==> config.mk <==
export PLATFORM = ihp-sg13g2
export DESIGN_NAME = uart_dbg_master
export DESIGN_NICKNAME = d
export VERILOG_FILES = /design/src/rtl/uart_dbg_master_pkg.sv /design/src/rtl/uart_dbg_txser.sv /design/src/rtl/uart_dbg_master.sv
export SDC_FILE = /design/constraint.sdc
export NUM_CORES = 1
export LEC_CHECK = 0
export ABC_AREA = 1
export BUFFER_PORTS_ARGS = -buffer_cell sg13g2_buf_2
export CAP_MARGIN = 20
export CORE_ASPECT_RATIO = 0.9
export CORE_MARGIN = 20
export CORE_UTILIZATION = 54
export CTS_CLUSTER_SIZE = 6
export DETAILED_ROUTE_END_ITERATION = 12
export PLACE_DENSITY = 0.78
export SYNTH_ARGS = -nofsm -noshare
export SYNTH_HDL_FRONTEND = slang
export SYNTH_SLANG_ARGS = --single-unit
==> constraint.sdc <==
create_clock -name clk -period 2 [get_ports clk]
set_clock_uncertainty 0.05 [all_clocks]
set_input_delay 0.2 -clock clk [delete_from_list [all_inputs] [get_ports clk]]
set_output_delay 0.2 -clock clk [all_outputs]
set_load 0.01 [all_outputs]
==> src/rtl/uart_dbg_master_pkg.sv <==
// Shared constants and types for the UART debug bus master.
// Holds the default command/response bytes and serial timing, the frame FSM
// and RX state encodings, and a small helper for loading down-counting timers.
package uart_dbg_master_pkg;

  localparam logic [7:0] CMD_WR_DEF   = 8'hA5;
  localparam logic [7:0] CMD_RD_DEF   = 8'h5A;
  localparam logic [7:0] ACK_BYTE_DEF = 8'hAC;
  localparam int         CLK_DIV_DEF  = 434;    // 50 MHz / 115200 baud
  localparam int         TIMEOUT_DEF  = 65535;

  typedef enum logic [2:0] {
    S_IDLE,
    S_ADDR,
    S_WDATA,
    S_BUS_WR,
    S_BUS_RD,
    S_RD_CAP,
    S_RESP
  } frame_state_t;

  typedef enum logic [1:0] {
    RX_IDLE,
    RX_START,
    RX_DATA,
    RX_STOP
  } rx_state_t;

  // Down-counters run load..0, so a period of N cycles loads N-1.
  function automatic logic [15:0] tmr_load(input int cycles);
    return 16'(cycles - 1);
  endfunction

endpackage

==> src/rtl/uart_dbg_txser.sv <==
// Byte serialiser for the debug master's response line (8N1).
// Ports:
//   clk, rst  - system clock, synchronous active-high reset
//   start_i   - one-cycle request to send byte_i (accepted only when idle)
//   byte_i    - byte to send, sampled together with start_i
//   tx_pin    - serial output, idle high
//   done_o    - one-cycle pulse in the cycle after the stop bit ends
module uart_dbg_txser
  import uart_dbg_master_pkg::*;
#(
  parameter int CLK_DIV = CLK_DIV_DEF
) (
  input  logic       clk,
  input  logic       rst,
  input  logic       start_i,
  input  logic [7:0] byte_i,
  output logic       tx_pin,
  output logic       done_o
);

  logic [8:0]  shift_q;   // data bits then the stop bit; start bit is driven directly
  logic [15:0] tmr_q;
  logic [3:0]  bit_q;     // 0 = start bit, 1..8 = data, 9 = stop
  logic        active_q;

  always_ff @(posedge clk) begin
    if (rst) begin
      tx_pin   <= 1'b1;
      done_o   <= 1'b0;
      active_q <= 1'b0;
      tmr_q    <= '0;
      bit_q    <= '0;
    end else begin
      done_o <= 1'b0;
      if (!active_q) begin
        if (start_i) begin
          tx_pin   <= 1'b0;
          shift_q  <= {1'b1, byte_i};
          tmr_q    <= tmr_load(CLK_DIV);
          bit_q    <= '0;
          active_q <= 1'b1;
        end
      end else if (tmr_q != 16'd0) begin
        tmr_q <= tmr_q - 16'd1;
      end else if (bit_q == 4'd9) begin
        active_q <= 1'b0;
        done_o   <= 1'b1;
      end else begin
        // Shift in ones so the line stays high once the stop bit is out.
        tx_pin  <= shift_q[0];
        shift_q <= {1'b1, shift_q[8:1]};
        bit_q   <= bit_q + 4'd1;
        tmr_q   <= tmr_load(CLK_DIV);
      end
    end
  end

endmodule

==> src/rtl/uart_dbg_master.sv <==
// UART-driven 32-bit bus initiator for host debug and program download.
// Frames (multi-byte fields LSB first):
//   write: CMD_WR addr[4] data[4]  -> one we_o strobe, reply ACK_BYTE
//   read : CMD_RD addr[4]          -> one rd_o strobe, reply data[4]
// Ports:
//   clk, rst  - system clock, synchronous active-high reset
//   rx_pin    - serial in from host (asynchronous, idle high)
//   tx_pin    - serial out to host (idle high)
//   waddr_o, data_o, sel_o, we_o - bus write address/data/byte enables/strobe
//   raddr_o, rd_o, data_i        - bus read address/strobe, data the cycle after rd_o
//   busy_o    - high whenever a frame is in progress
module uart_dbg_master
  import uart_dbg_master_pkg::*;
#(
  parameter int         CLK_DIV  = CLK_DIV_DEF,
  parameter int         TIMEOUT  = TIMEOUT_DEF,
  parameter logic [7:0] CMD_WR   = CMD_WR_DEF,
  parameter logic [7:0] CMD_RD   = CMD_RD_DEF,
  parameter logic [7:0] ACK_BYTE = ACK_BYTE_DEF
) (
  input  logic        clk,
  input  logic        rst,
  input  logic        rx_pin,
  output logic        tx_pin,
  output logic [31:0] waddr_o,
  output logic [31:0] data_o,
  output logic [3:0]  sel_o,
  output logic        we_o,
  output logic [31:0] raddr_o,
  output logic        rd_o,
  input  logic [31:0] data_i,
  output logic        busy_o
);

  localparam logic [15:0] TO_LIM = 16'(TIMEOUT);

  // ---------------- RX deserialiser ----------------
  logic        rx_s1, rx_s2, rx_d;
  rx_state_t   rx_st;
  logic [15:0] rx_tmr;
  logic [2:0]  rx_bit;
  logic [7:0]  rx_sh;
  logic        rx_vld;

  always_ff @(posedge clk) begin
    if (rst) begin
      rx_s1  <= 1'b1;
      rx_s2  <= 1'b1;
      rx_d   <= 1'b1;
      rx_st  <= RX_IDLE;
      rx_tmr <= '0;
      rx_bit <= '0;
      rx_vld <= 1'b0;
    end else begin
      rx_s1  <= rx_pin;
      rx_s2  <= rx_s1;
      rx_d   <= rx_s2;
      rx_vld <= 1'b0;
      case (rx_st)
        RX_IDLE: begin
          if (rx_d && !rx_s2) begin
            rx_tmr <= tmr_load(CLK_DIV / 2);
            rx_st  <= RX_START;
          end
        end
        RX_START: begin
          if (rx_tmr != 16'd0) begin
            rx_tmr <= rx_tmr - 16'd1;
          end else if (rx_s2) begin
            rx_st <= RX_IDLE;   // line back high at mid start bit: glitch
          end else begin
            rx_tmr <= tmr_load(CLK_DIV);
            rx_bit <= '0;
            rx_st  <= RX_DATA;
          end
        end
        RX_DATA: begin
          if (rx_tmr != 16'd0) begin
            rx_tmr <= rx_tmr - 16'd1;
          end else begin
            rx_sh  <= {rx_s2, rx_sh[7:1]};
            rx_tmr <= tmr_load(CLK_DIV);
            rx_bit <= rx_bit + 3'd1;
            if (rx_bit == 3'd7) rx_st <= RX_STOP;
          end
        end
        RX_STOP: begin
          if (rx_tmr != 16'd0) begin
            rx_tmr <= rx_tmr - 16'd1;
          end else begin
            // A low stop bit is a framing error: the byte is simply not delivered.
            rx_vld <= rx_s2;
            rx_st  <= RX_IDLE;
          end
        end
        default: rx_st <= RX_IDLE;
      endcase
    end
  end

  // ---------------- TX serialiser ----------------
  logic       tx_start;
  logic       tx_done;
  logic [31:0] resp_q;   // response bytes, next one to send in [7:0]

  uart_dbg_txser #(
    .CLK_DIV (CLK_DIV)
  ) u_txser (
    .clk     (clk),
    .rst     (rst),
    .start_i (tx_start),
    .byte_i  (resp_q[7:0]),
    .tx_pin  (tx_pin),
    .done_o  (tx_done)
  );

  // ---------------- Frame FSM ----------------
  frame_state_t st;
  logic         is_wr;
  logic [1:0]   idx;      // bytes collected in ADDR/WDATA; bytes left minus one in RESP
  logic [15:0]  to_cnt;
  logic [31:0]  addr_q;
  logic [31:0]  wdata_q;

  assign waddr_o = addr_q;
  assign raddr_o = addr_q;
  assign data_o  = wdata_q;
  assign sel_o   = 4'hF;

  always_ff @(posedge clk) begin
    if (rst) begin
      st       <= S_IDLE;
      busy_o   <= 1'b0;
      we_o     <= 1'b0;
      rd_o     <= 1'b0;
      tx_start <= 1'b0;
      is_wr    <= 1'b0;
      idx      <= '0;
      to_cnt   <= '0;
      addr_q   <= '0;
      wdata_q  <= '0;
    end else begin
      we_o     <= 1'b0;
      rd_o     <= 1'b0;
      tx_start <= 1'b0;
      case (st)
        S_IDLE: begin
          if (rx_vld && (rx_sh == CMD_WR || rx_sh == CMD_RD)) begin
            is_wr  <= (rx_sh == CMD_WR);
            idx    <= '0;
            to_cnt <= '0;
            busy_o <= 1'b1;
            st     <= S_ADDR;
          end
        end
        S_ADDR: begin
          if (rx_vld) begin
            addr_q <= {rx_sh, addr_q[31:8]};
            to_cnt <= '0;
            if (idx == 2'd3) begin
              idx <= '0;
              if (is_wr) begin
                st <= S_WDATA;
              end else begin
                rd_o <= 1'b1;
                st   <= S_BUS_RD;
              end
            end else begin
              idx <= idx + 2'd1;
            end
          end else if (to_cnt == TO_LIM) begin
            busy_o <= 1'b0;
            st     <= S_IDLE;
          end else begin
            to_cnt <= to_cnt + 16'd1;
          end
        end
        S_WDATA: begin
          if (rx_vld) begin
            wdata_q <= {rx_sh, wdata_q[31:8]};
            to_cnt  <= '0;
            if (idx == 2'd3) begin
              idx  <= '0;
              we_o <= 1'b1;
              st   <= S_BUS_WR;
            end else begin
              idx <= idx + 2'd1;
            end
          end else if (to_cnt == TO_LIM) begin
            busy_o <= 1'b0;
            st     <= S_IDLE;
          end else begin
            to_cnt <= to_cnt + 16'd1;
          end
        end
        S_BUS_WR: begin
          resp_q   <= {24'h0, ACK_BYTE};
          idx      <= 2'd0;
          tx_start <= 1'b1;
          st       <= S_RESP;
        end
        S_BUS_RD: begin
          st <= S_RD_CAP;
        end
        S_RD_CAP: begin
          resp_q   <= data_i;
          idx      <= 2'd3;
          tx_start <= 1'b1;
          st       <= S_RESP;
        end
        S_RESP: begin
          if (tx_done) begin
            if (idx == 2'd0) begin
              busy_o <= 1'b0;
              st     <= S_IDLE;
            end else begin
              idx      <= idx - 2'd1;
              resp_q   <= {8'h00, resp_q[31:8]};
              tx_start <= 1'b1;
            end
          end
        end
        default: begin
          busy_o <= 1'b0;
          st     <= S_IDLE;
        end
      endcase
    end
  end

endmodule

==> results of run 1 <==
[sequential cells by signal (all words and copies together), names as in the netlist, 2 cells and up]
register and cells:
rx_bit 3, u_txser.tmr_q 16, to_cnt 16, rx_tmr 16
u_txser.bit_q 4, rx_st 2, idx 2, raddr_o 32
u_txser.shift_q 8, rx_sh 8, resp_q 32, data_o 32
st 3
[power by group through the flow]
stage / clock (W) / sequential (W) / combinational [W]
after floorplan: 0 / 0.00588 / 0.00174
after global placement: 0 / 0.00595 / 0.00198
after detailed placement: 0 / 0.00596 / 0.00203
after CTS: 0.00357 / 0.00592 / 0.00208
after global routing: 0.00372 / 0.00597 / 0.00252
final: 0.00352 / 0.00593 / 0.00225
[synth_stat cells]
cell type	count	area (um^2)
a22oi_1	22	239
nand4_1	9	98.0
nand2_1	127	922
nand3b_1	1	12.7
dfrbpq_1	186	9110
xnor2_1	7	102
nor3_2	7	114
a21oi_1	134	1220
nor4_1	5	54.4
inv_2	2	14.5
nor2_2	11	120
tiehi	1	7.26
nor3_1	20	181
nand3_1	39	354
nor2b_2	1	12.7
buf_16	1	45.4
inv_1	143	778
nand2_2	22	240
buf_4	3	43.5
buf_1	85	617
buf_8	3	70.8
nand2b_1	21	191
buf_2	8	72.6
and2_1	4	36.3
nor2_1	70	508
xor2_1	2	29.0
o21ai_1	160	1450
nor2b_1	11	99.8
[layout make-up]
type / count / area [um^2]
clock buffers: 49 / 1500
clock inverters: 6 / 32.7
fillers: 1364 / 8800
inverters: 145 / 793
multi-input cells: 673 / 5980
flip-flops and latches: 186 / 9120
tie cells: 190 / 1380
repair buffers: 273 / 2500
[cells by family (layout without fill, tap and decap cells)]
kind of cell              after synthesis  count (layout)
AOI/OAI and AO/OA                     316             316
xor gates and xnor gates                9               9
buffers and inverters                 245             473
DFF                                   186             186
other                                   1             190
and+or+nand+nor                       348             348
[worst register-to-register path: stages, from the launching register on]
cell      delay [ns]
dfrbpq_2        0.20
nor3_2          0.13
nand2_2         0.12
nor2_2          0.06
nand2b_1        0.10
nor2_2          0.10
nand4_1         0.17
nor3_2          0.13
nand4_1         0.14
buf_2           0.13
nor2_1          0.06
nor2_1          0.06
buf_4           0.10
buf_4           0.09
o21ai_1         0.12
a21oi_1         0.05
[timing repair]
item	in CTS	in global routing
endpoints found under the hold margin	22	2
hold buffers	22	2
resized for setup	0	9
setup endpoints to repair	0	53
setup buffers	0	14
[final timing paths]
kind                                        start           endpoint  slack (ns)  cells after the start
worst min register to register  u_txser.tmr_q[15]  u_txser.tmr_q[15]        0.23                      2
worst max register to register          rx_tmr[1]          rx_tmr[9]        0.07                     15
worst max-delay path                    rx_tmr[1]          rx_tmr[9]        0.07                     15
worst min-delay path                    data_i[4]          resp_q[4]        0.01                      3
[metrics by stage]
| step | total power (W) | setup TNS (ns) | cells |
|---|---|---|---|
| 2_1_floorplan | 0.00762 | 0 | 1294 |
| 3_3_place_gp | 0.00793 | 0 | 1428 |
| 6_report | 0.0117 | 0 | 1522 |
| 3_5_place_dp | 0.00800 | 0 | 1429 |
| 4_1_cts | 0.0116 | 0 | 1506 |
| 5_1_grt | 0.0122 | -0.710 | 1522 |
[metal layers]
| metal | GRT usage, % | part of all wire, % | vias up |
|---|---|---|---|
| Metal1 | - | - | 4372 |
| Metal2 | 21.6 | 52 | 3530 |
| Metal3 | 14.0 | 45 | 176 |
| Metal4 | 0.105 | 2.5 | 2 |
| Metal5 | 0 | 0.0032 | - |
==> summary.md, run 1 <==
| Metric | Value |
|---|---|
| Clock-pin transition on the worst setup and hold timing paths | `0.03 ns` |
| Iteration-0 DRC Markers | `445` |
| Wl on Metal2 | `16.4 mm` |
| Headroom to the max-slew limit | `88.2%` |
| Most common library cell in the layout ignoring fill and taps | `tiehi` |
| Register area share after synthesis | `54.4%` |
| Area growth from synthesis to final layout | `27.3%` |
| Endpoints failing setup | `0` |
| Power share of the clock group | `30.1%` |
| Seq cells post-synth | `186` |
| Endpoint type of the worst setup path | `flip-flop` |
| Overall die height | `207 um` |
| Data arrival time of the worst path | `2.13 ns` |
| Compound-cell area share of the yosys netlist | `17.4%` |
| Number of ports placed on the die boundary | `139` |
| Crit path cell chain | `nor3_2, nand2_2, nor2_2, nand2b_1, nor2_2, nand4_1, nor3_2, nand4_1, buf_2, nor2_1, nor2_1, buf_4, buf_4, o21ai_1, a21oi_1` |
| Internal power | `0.00893 W` |
| Final Cell Area | `21300 um^2` |
| RePlAce Congestion | `0.587` |
| Core footprint | `30100 um^2` |
| Number of max-fanout violations in the final report | `1` |
| Transition time at the pin with the least slew margin | `0.295 ns` |
| Pin count of the biggest net entering global routing | `17` |
| Area of the die | `46700 um^2` |
| Proportion of power drawn by flip-flops and latches | `50.7%` |
| Synthesized instance count | `1105` |
| Initial antenna violation count | `0` |
| Post-route antenna net violation count | `0` |
| TritonCTS Sinks | `186` |
| Remaining Overflow, GRT | `0` |
| Drt total wl | `31.3 mm` |
| Highest fanout seen on the critical path | `7` |
| Synthesized-area fraction occupied by and/or/nand/nor cells | `17.6%` |
| Combinational family with the most area after synthesis | `simple AND/OR/NAND/NOR gates` |
| Leakage power | `689 nW` |
| Setup repair after global routing missed its margin | `true` |
| Layout cell share with drive strength beyond 1 | `16.0%` |
| Number of well taps | `0` |
| Final hold violation count | `0` |
| Worst EP required | `2.20 ns` |
| Count of distinct cell types in the synthesized netlist | `28` |
| Cts bufs inserted | `49` |
| Wire length of the first global-routing pass | `49.0 mm` |
| Number of maximum-capacitance violations | `0` |
| Share of power burned in combinational logic | `19.2%` |
| Dominant delay contributor by cell family on the critical path | `simple AND/OR/NAND/NOR gates` |
| Clock Latency Late Sink | `0.38 ns` |
| Maximum vdd drop | `11200 uV` |
| Hold crit path type | `input pin to flip-flop` |
| Starting utilization of the core area | `55.6%` |
| DR DRC count | `0` |
| Outcome | `finished, violations left` |
| Yosys warning count | `1` |
| Power density over the cells | `549 nW/um^2` |
| Maximum buffer depth of the clock tree | `3` |
| Wire length on Metal3 | `14.1 mm` |
| Smallest setup slack after layout | `0.0705 ns` |
| Antenna cells | `0` |
| Max Slew Vio Count | `0` |
| Post-synthesis xor/xnor area fraction | `0.780%` |
| Post-layout min period | `1.93 ns` |
| Vias | `8080` |
| Worst slack at placement | `0.0974 ns` |
| CP max stage cell | `dfrbpq_2` |
| Mean post-synth cell area | `15.2 um^2` |
| Avg WL per Cell | `20.6 um` |
| Category of the most critical setup path | `flip-flop to flip-flop` |
| Most used cells in the layout excluding fill and tap cells | `tiehi, dfrbpq_1, o21ai_1` |
| Final Net Count | `1553` |
| Mapped Area | `16700 um^2` |
| Buffers on Ports | `134` |
| Via count of the first global-routing pass | `8034` |
| Row cnt | `43` |
| Die outline width | `226 um` |
| WHS | `0.0118 ns` |
| Maximum operating frequency | `518 MHz` |
| Portion of netlist area occupied by mux cells | `0%` |
| DP HPWL | `22.9 mm` |
| Switching part of the total | `23.7%` |
| Utilization of the core after routing | `70.8%` |
| Total buffers and inverters traversed by the critical path | `3` |
| Root buf cell | `buf_8` |
| Clock tree from TritonCTS | `done` |
| Via/cell ratio | `5.31` |
| Standard cell area after detailed placement | `19300 um^2` |
| Switch Pwr | `0.00277 W` |
| Longest individual stage delay on the worst path | `0.20 ns` |
| CP Launch Type | `flip-flop` |
| Share of the clock period used by the worst path | `96.5%` |
| Routed Metal4 length | `786 um` |
| Failing checks | `max-fanout violations` |
| All-layer global routing usage | `8.70%` |
| Number of H-tree branching levels | `5` |
| 1st-pass router iterations | `5` |
No activity file was read; power rests on OpenSTA's default activity.
==> run 2: changes to the inputs <==
--- a/config.mk
+++ b/config.mk
@@ -6,14 +6,16 @@
 export NUM_CORES = 1
 export LEC_CHECK = 0
 export ABC_AREA = 1
-export BUFFER_PORTS_ARGS = -buffer_cell sg13g2_buf_2
+export BUFFER_PORTS_ARGS = -buffer_cell sg13g2_buf_4
 export CAP_MARGIN = 20
+export CELL_PAD_IN_SITES_DETAIL_PLACEMENT = 1
+export CELL_PAD_IN_SITES_GLOBAL_PLACEMENT = 1
 export CORE_ASPECT_RATIO = 0.9
 export CORE_MARGIN = 20
-export CORE_UTILIZATION = 54
+export CORE_UTILIZATION = 45
 export CTS_CLUSTER_SIZE = 6
 export DETAILED_ROUTE_END_ITERATION = 12
-export PLACE_DENSITY = 0.78
+export PLACE_DENSITY_LB_ADDON = 0.1
 export SYNTH_ARGS = -nofsm -noshare
 export SYNTH_HDL_FRONTEND = slang
 export SYNTH_SLANG_ARGS = --single-unit
==> run 2 against run 1 <==
  * The flow finishes with violations (max-fanout violations, negative setup slack)
  * Total power up 3.9%
  * Via count is 2.8% higher
  * Flip-flop and latch count is the same
  * Worst hold slack worse by 0.0016 ns
  * Cell count is 2.6% higher
  * Fmax down 7.0%
  * Critical path type unchanged
==> summary.md, run 2 (same netlist as run 1, synthesis figures left out) <==
| Metric | Value |
|---|---|
| Outcome | `finished, violations left` |
| Failing checks | `max-fanout violations, negative setup slack` |
| Number of max-fanout violations in the final report | `1 (unchanged)` |
| Core footprint | `36100 um^2 (+20%)` |
| Wire length on Metal3 | `16.6 mm (+17%)` |
| Clock Latency Late Sink | `0.37 ns (about the same)` |
| Row cnt | `47 (+9.3%)` |
| Layout cell share with drive strength beyond 1 | `16.5% (+0.49 points)` |
| Longest individual stage delay on the worst path | `0.20 ns (about the same)` |
| Worst reg2reg setup slack | `-0.07 ns (-0.14 ns)` |
| Category of the most critical setup path | `flip-flop to flip-flop` |
| Final Net Count | `1593 (+2.6%)` |
| DR DRC count | `0 (unchanged)` |
| Vias | `8303 (+2.8%)` |
| Endpoint type of the worst setup path | `flip-flop` |
| Max Slew Vio Count | `0 (unchanged)` |
| RePlAce Congestion | `0.551 (-6.2%)` |
| Initial antenna violation count | `0 (unchanged)` |
| Smallest setup slack after layout | `-0.0743 ns (-0.145 ns)` |
| Overall die height | `223 um (+7.7%)` |
| Worst path most repeated cell | `buf_1` |
| Power density over the cells | `541 nW/um^2 (-1.5%)` |
| 1st-pass router iterations | `5 (unchanged)` |
| Endpoints failing setup | `2 (+2)` |
| Final hold violation count | `0 (unchanged)` |
| Routed Metal4 length | `621 um (-21%)` |
| Hold crit path type | `input pin to flip-flop` |
| Die outline width | `243 um (+7.9%)` |
| Dominant delay contributor by cell family on the critical path | `buffers and inverters` |
| Leakage power | `839 nW (+22%)` |
| Clock tree from TritonCTS | `done` |
| Crit path cell chain | `nor3_2, buf_1, buf_1, buf_1, buf_1, buf_1, buf_1, buf_1, buf_1, buf_1, buf_1, buf_1, buf_1, buf_1, buf_1, buf_1, buf_1, buf_1, o21ai_1, a21oi_1` |
| Transition time at the pin with the least slew margin | `0.371 ns (+0.0768 ns)` |
| Final Total Pwr | `0.0122 W (+3.9%)` |
| Via/cell ratio | `5.32 (+0.13%)` |
| Iteration-0 DRC Markers | `302 (-32%)` |
| Data arrival time of the worst path | `2.25 ns (+0.12 ns)` |
| Number of ports placed on the die boundary | `139 (unchanged)` |
| Area growth from synthesis to final layout | `34.3%` |
| CP max stage cell | `dfrbpq_1` |
| Antenna cells | `0 (unchanged)` |
| Wl on Metal2 | `20.4 mm (+24%)` |
| DP HPWL | `26.4 mm (+15%)` |
| Number of maximum-capacitance violations | `0 (unchanged)` |
| Post-layout min period | `2.07 ns (+0.145 ns)` |
| Avg WL per Cell | `24.1 um (+17%)` |
| Cts bufs inserted | `49 (unchanged)` |
| Wire length of the first global-routing pass | `57.8 mm (+18%)` |
| CP Launch Type | `flip-flop` |
| Share of the clock period used by the worst path | `104% (+7.2 points)` |
| Pin count of the biggest net entering global routing | `17 (unchanged)` |
| Starting utilization of the core area | `46.4% (-9.2 points)` |
| Maximum vdd drop | `11200 uV (-0.19%)` |
| Worst EP required | `2.18 ns (-0.02 ns)` |
| Remaining Overflow, GRT | `0 (unchanged)` |
| Most used cells in the layout excluding fill and tap cells | `tiehi, dfrbpq_1, o21ai_1` |
| Most common library cell in the layout ignoring fill and taps | `tiehi` |
| Via count of the first global-routing pass | `8662 (+7.8%)` |
| Clock-pin transition on the worst setup and hold timing paths | `0.03 ns (about the same)` |
| TritonCTS Sinks | `186 (unchanged)` |
| Buffers on Ports | `134 (unchanged)` |
| Number of H-tree branching levels | `5 (unchanged)` |
| Highest fanout seen on the critical path | `3 (-4)` |
| Post-route antenna net violation count | `0 (unchanged)` |
| Root buf cell | `buf_8` |
| Setup repair after global routing missed its margin | `true` |
| Area of the die | `54300 um^2 (+16%)` |
| Number of well taps | `0 (unchanged)` |
| Total buffers and inverters traversed by the critical path | `17 (+14)` |
| Maximum buffer depth of the clock tree | `3 (unchanged)` |
| Drt total wl | `37.6 mm (+20%)` |
| Maximum operating frequency | `482 MHz (-7.0%)` |
| All-layer global routing usage | `9.03% (+0.33 points)` |
| Headroom to the max-slew limit | `85.2% (-3.1 points)` |
| Final TNS setup | `-0.117 ns (-0.117 ns)` |
[run 2: cell types whose count changed in the layout (fill, tap and decap cells not counted), sizes merged]
cell and delta:
buf +36, dlygate4sd3 +4
[run 2: worst register-to-register path: cells and delay by family, from the launching register on]
kind	cells	stage delay (ns)
compound gates	2	0.21
buf+inv	17	1.33
flops	1	0.20
simple gates	1	0.15
[run 2: worst paths after layout]
| kind | start | to | cells past startpoint |
|---|---|---|---|
| worst min-delay path | data_i[3] | resp_q[3] | 3 |
| worst min register to register | u_txser.tmr_q[15] | u_txser.tmr_q[15] | 2 |
| worst max-delay path | u_txser.tmr_q[2] | u_txser.tmr_q[2] | 20 |
| worst max register to register | u_txser.tmr_q[2] | u_txser.tmr_q[2] | 20 |
[run 2: layer usage]
layer | global-route usage [%] | share of wire, % | vias up
Metal1 | - | - | 4443
Metal2 | 23.0 | 54 | 3748
Metal3 | 14.1 | 44 | 112
Metal4 | 0.0984 | 1.7 | 0
Metal5 | 0 | 0 | -
[run 2: layout make-up]
| class | count | area (um^2) |
|---|---|---|
| clock buffer | 49 | 1500 |
| clock inverter | 6 | 32.7 |
| fill | 2373 | 13600 |
| inverter | 145 | 793 |
| multi-input combinational | 673 | 6010 |
| sequential | 186 | 9120 |
| tie | 190 | 1380 |
| timing repair buffer | 313 | 3640 |
[run 2: stage by stage]
step                worst slack [ns]  util, %  instances  hold WS, ns  instance area [um^2]
global route                  -0.261     62.3       1562      0.00212                 22500
floorplan                      0.225        -       1294        0.203                 18100
detailed placement           -0.0414     55.3       1427        0.219                 19900
finish                       -0.0743     62.3       1562       0.0102                 22500
global placement              0.0561     55.3       1427        0.219                 19900
CTS                           0.0114     60.9       1513     0.000396                 22000
[run 2: what timing repair did]
item                                    CTS  global route
hold buffers                             27             1
resized for setup                         2            29
hold endpoints to repair                 30             1
setup buffers                             4            49
endpoints found under the setup margin   21            66
pin swaps                                 2            20
[run 2: where the power goes]
part	internal (W)	total, W	switching [W]
Clock	0.00238	0.00356	0.00118
Sequential	0.00570	0.00594	0.000238
Combinational	0.00108	0.00266	0.00158
Total	0.00916	0.0122	0.00299
==> run 3: changes to the inputs <==
--- a/config.mk
+++ b/config.mk
@@ -18,4 +18,5 @@
 export PLACE_DENSITY_LB_ADDON = 0.1
 export SYNTH_ARGS = -nofsm -noshare
 export SYNTH_HDL_FRONTEND = slang
+export SYNTH_HIERARCHICAL = 1
 export SYNTH_SLANG_ARGS = --single-unit
==> run 3 against run 2 <==
  * The run still ends with max-fanout violations, negative setup slack unresolved
  * Fmax down 1.3%
  * Core utilization up 0.55 points
  * Count of clock-buffer cells in the layout unchanged
  * Critical endpoint is now rx_tmr[13]
  * Highest routed layer is now Metal5
  * Sequential share of layout area down 0.44 points
==> summary.md, run 3 <==
| Metric | Value |
|---|---|
| Outcome | `finished, violations left` |
| Failing checks | `max-fanout violations, negative setup slack` |
| Via count of the first global-routing pass | `8813 (+1.7%)` |
| Category of the most critical setup path | `flip-flop to flip-flop` |
| Top cell types by occurrence after synthesis | `dfrbpq_1, nand2_1, o21ai_1` |
| Cts bufs inserted | `49 (unchanged)` |
| Number of maximum-capacitance violations | `0 (unchanged)` |
| TritonCTS Sinks | `186 (unchanged)` |
| Critical R2R Launch | `rx_tmr[1]` |
| Overall die height | `223 um (+0.20%)` |
| Highest fanout seen on the critical path | `8 (+5)` |
| Vias | `8375 (+0.87%)` |
| Longest individual stage delay on the worst path | `0.19 ns (about the same)` |
| Number of H-tree branching levels | `5 (unchanged)` |
| Worst reg2reg setup slack | `-0.10 ns (-0.03 ns)` |
| Register area share after synthesis | `54.2% (-0.26 points)` |
| Area of the die | `54500 um^2 (+0.40%)` |
| Pin count of the biggest net entering global routing | `17 (unchanged)` |
| Number of cells in the finished layout apart from fillers | `1557 (-0.32%)` |
| Avg WL per Cell | `24.3 um (+1.1%)` |
| Wire length of the first global-routing pass | `57.4 mm (-0.80%)` |
| Max Slew Vio Count | `0 (unchanged)` |
| Maximum operating frequency | `476 MHz (-1.3%)` |
| Data arrival time of the worst path | `2.29 ns (+0.04 ns)` |
| Fill cells | `2407 (+1.4%)` |
| Row cnt | `47 (unchanged)` |
| CP max stage cell | `dfrbpq_2` |
| Post-layout min period | `2.10 ns (+0.0284 ns)` |
| Total buffers and inverters traversed by the critical path | `2 (-15)` |
| Leakage power | `828 nW (-1.3%)` |
| Leading cell type by number of instances after synthesis | `dfrbpq_1` |
| Setup repair after global routing missed its margin | `true` |
| Number of max-fanout violations in the final report | `1 (unchanged)` |
| Iteration-0 DRC Markers | `295 (-2.3%)` |
| Maximum vdd drop | `14300 uV (+28%)` |
| All-layer global routing usage | `8.74% (-0.30 points)` |
| Worst reg-to-reg path cell count | `16 (-20%)` |
| CP Launch Type | `flip-flop` |
| Initial antenna violation count | `0 (unchanged)` |
| Worst EP required | `2.19 ns (about the same)` |
| Maximum buffer depth of the clock tree | `3 (unchanged)` |
| Number of well taps | `0 (unchanged)` |
| Flip-flop cell with the highest count after synthesis | `dfrbpq_1` |
| Share of the clock period used by the worst path | `105% (+1.4 points)` |
| Headroom to the max-slew limit | `85.7% (+0.50 points)` |
| Count of distinct cell types in the synthesized netlist | `30 (+7.1%)` |
| Starting utilization of the core area | `46.5% (+0.12 points)` |
| Smallest setup slack after layout | `-0.103 ns (-0.0284 ns)` |
| Root buf cell | `buf_8` |
| Core footprint | `36200 um^2 (+0.24%)` |
| Crit path launch | `rx_tmr[1]` |
| Die outline width | `244 um (+0.20%)` |
| Mean post-synth cell area | `15.1 um^2 (about the same)` |
| Post-Place Cells | `1436 (+0.63%)` |
| DP HPWL | `26.2 mm (-0.65%)` |
| Beginning of the worst hold path | `data_i[13]` |
| Endpoints failing setup | `28 (+26)` |
| Clock-pin transition on the worst setup and hold timing paths | `0.03 ns (about the same)` |
| Final hold violation count | `0 (unchanged)` |
| Hold crit path type | `input pin to flip-flop` |
| Number of stages on the worst hold path | `3 (unchanged)` |
| Most common library cell in the layout ignoring fill and taps | `tiehi` |
| Area share of the largest cell type after synthesis | `54.2% (-0.26 points)` |
| Antenna cells | `0 (unchanged)` |
| Layout cell share with drive strength beyond 1 | `18.2% (+1.7 points)` |
| Drt total wl | `37.9 mm (+0.80%)` |
| Routed Metal4 length | `284 um (-54%)` |
| WHS | `0.0295 ns (+0.0193 ns)` |
| 1st-pass router iterations | `4 (-1)` |
| Seq cells post-synth | `186 (unchanged)` |
| Main area contributors after synthesis | `dfrbpq_1, nand2_1, o21ai_1, a21oi_1, inv_1` |
| Crit path cell chain | `nor2_2, nand4_1, nor2_2, nand3_1, or2_2, nor2_2, nand2b_2, nor3_2, buf_1, nand2_2, nor2_2, nand2_2, nand2_2, buf_8, nand2_2, a21oi_1` |
| Yosys warning count | `4 (+3)` |
| Number of ports placed on the die boundary | `139 (unchanged)` |
| Clock tree from TritonCTS | `done` |
| Transition time at the pin with the least slew margin | `0.359 ns (-0.0125 ns)` |
| Via/cell ratio | `5.38 (+1.2%)` |
| Wire length on Metal3 | `15.5 mm (-6.4%)` |
| Power density over the cells | `566 nW/um^2 (+4.7%)` |
| DR DRC count | `0 (unchanged)` |
| Endpoint type of the worst setup path | `flip-flop` |
| Worst hold endpoint | `resp_q[13]` |
| Buffers on Ports | `134 (unchanged)` |
| Area growth from synthesis to final layout | `35.1%` |
| Wl on Metal2 | `22.1 mm (+8.3%)` |
| RePlAce Congestion | `0.511 (-7.2%)` |
| Synthesized instance count | `1111 (+0.54%)` |
| Dominant cell type by area after synthesis | `dfrbpq_1` |
| FF-to-FF End | `rx_tmr[13]` |
| Most used cells in the layout excluding fill and tap cells | `tiehi, dfrbpq_1, nand2_1` |
| Remaining Overflow, GRT | `0 (unchanged)` |
| Clock Latency Late Sink | `0.37 ns (about the same)` |
| Dominant delay contributor by cell family on the critical path | `simple AND/OR/NAND/NOR gates` |
| Mapped Area | `16800 um^2 (+0.49%)` |
| Final Net Count | `1588 (-0.31%)` |
| Post-route antenna net violation count | `0 (unchanged)` |
## run 3: cell types whose count changed in the layout (fill, tap and decap cells not counted), moves of 16 or more
cell / previous run / this run
o21ai_1: 160 / 135
nand2_1: 124 / 146
nand3_1: 39 / 60
a21oi_1: 132 / 113
inv_1: 149 / 133
## run 3: worst max path at each step
stage / to / slack (ns) / cells after the start
5_1_grt: rx_tmr[13] / -0.27 / 16
3_5_place_dp: rx_sh[4] / -0.01 / 13
3_3_place_gp: rx_sh[2] / 0.05 / 13
6_report: rx_tmr[13] / -0.10 / 16
2_1_floorplan: rx_sh[6] / 0.16 / 13
4_1_cts: rx_sh[4] / 0.02 / 13
## run 3: repair_timing
item / in CTS / in global routing
pin swaps: 1 / 25
setup buffers: 1 / 35
endpoints found under the hold margin: 31 / 0
hold buffers: 31 / 0
endpoints found under the setup margin: 5 / 73
resized for setup: 0 / 77
## run 3: cell families (layout without fill, tap and decap cells)
| kind of cell | after synthesis | in the layout | synth area share, % |
|---|---|---|---|
| compound gates | 283 | 283 | 15.5 |
| xor+xnor | 14 | 14 | 1.21 |
| buf+inv | 230 | 488 | 9.10 |
| flops | 186 | 186 | 54.2 |
| mux | 7 | 7 | 0.755 |
| other cells | 2 | 190 | 0.0863 |
| simple gates | 389 | 389 | 19.2 |
## run 3: worst reg2reg max path, delay by kind of cell, from the launching register on
kind	cells	stage delay, ns
flops	1	0.19
buf+inv	2	0.23
compound gates	1	0.07
simple gates	13	1.42
## run 3: per-stage QoR
stage	utilization (%)	setup slack (ns)	TNS (ns)	area, um^2	total power, W
floorplan	-	0.162	0	18200	0.00800
global placement	55.5	0.0489	0	20100	0.00860
detailed placement	55.5	-0.0112	-0.0122	20100	0.00869
CTS	61.2	0.0222	0	22100	0.0123
global route	62.9	-0.270	-6.72	22700	0.0135
finish	62.9	-0.103	-2.02	22700	0.0129
## run 3: final cells by class
class	instances	area, um^2	share of cell area, %
inverter	132	731	3.22
timing repair buffer	301	3590	15.8
multi-input combinational	693	6370	28.0
sequential	186	9120	40.1
clock inverter	6	32.7	0.144
clock buffer	49	1500	6.62
tie	190	1380	6.07
## run 3: where the power goes
| part | switching, W | internal, W |
|---|---|---|
| logic | 0.00187 | 0.00130 |
| registers | 0.000299 | 0.00582 |
| clock network | 0.00119 | 0.00238 |
| total | 0.00335 | 0.00951 |
## run 3: layer usage
layer / global-route usage [%] / part of all wire [%] / vias up
Metal5: 0 / 0.013 / -
Metal4: 0 / 0.75 / 2
Metal3: 13.8 / 41 / 83
Metal2: 21.9 / 58 / 3826
Metal1: - / - / 4464
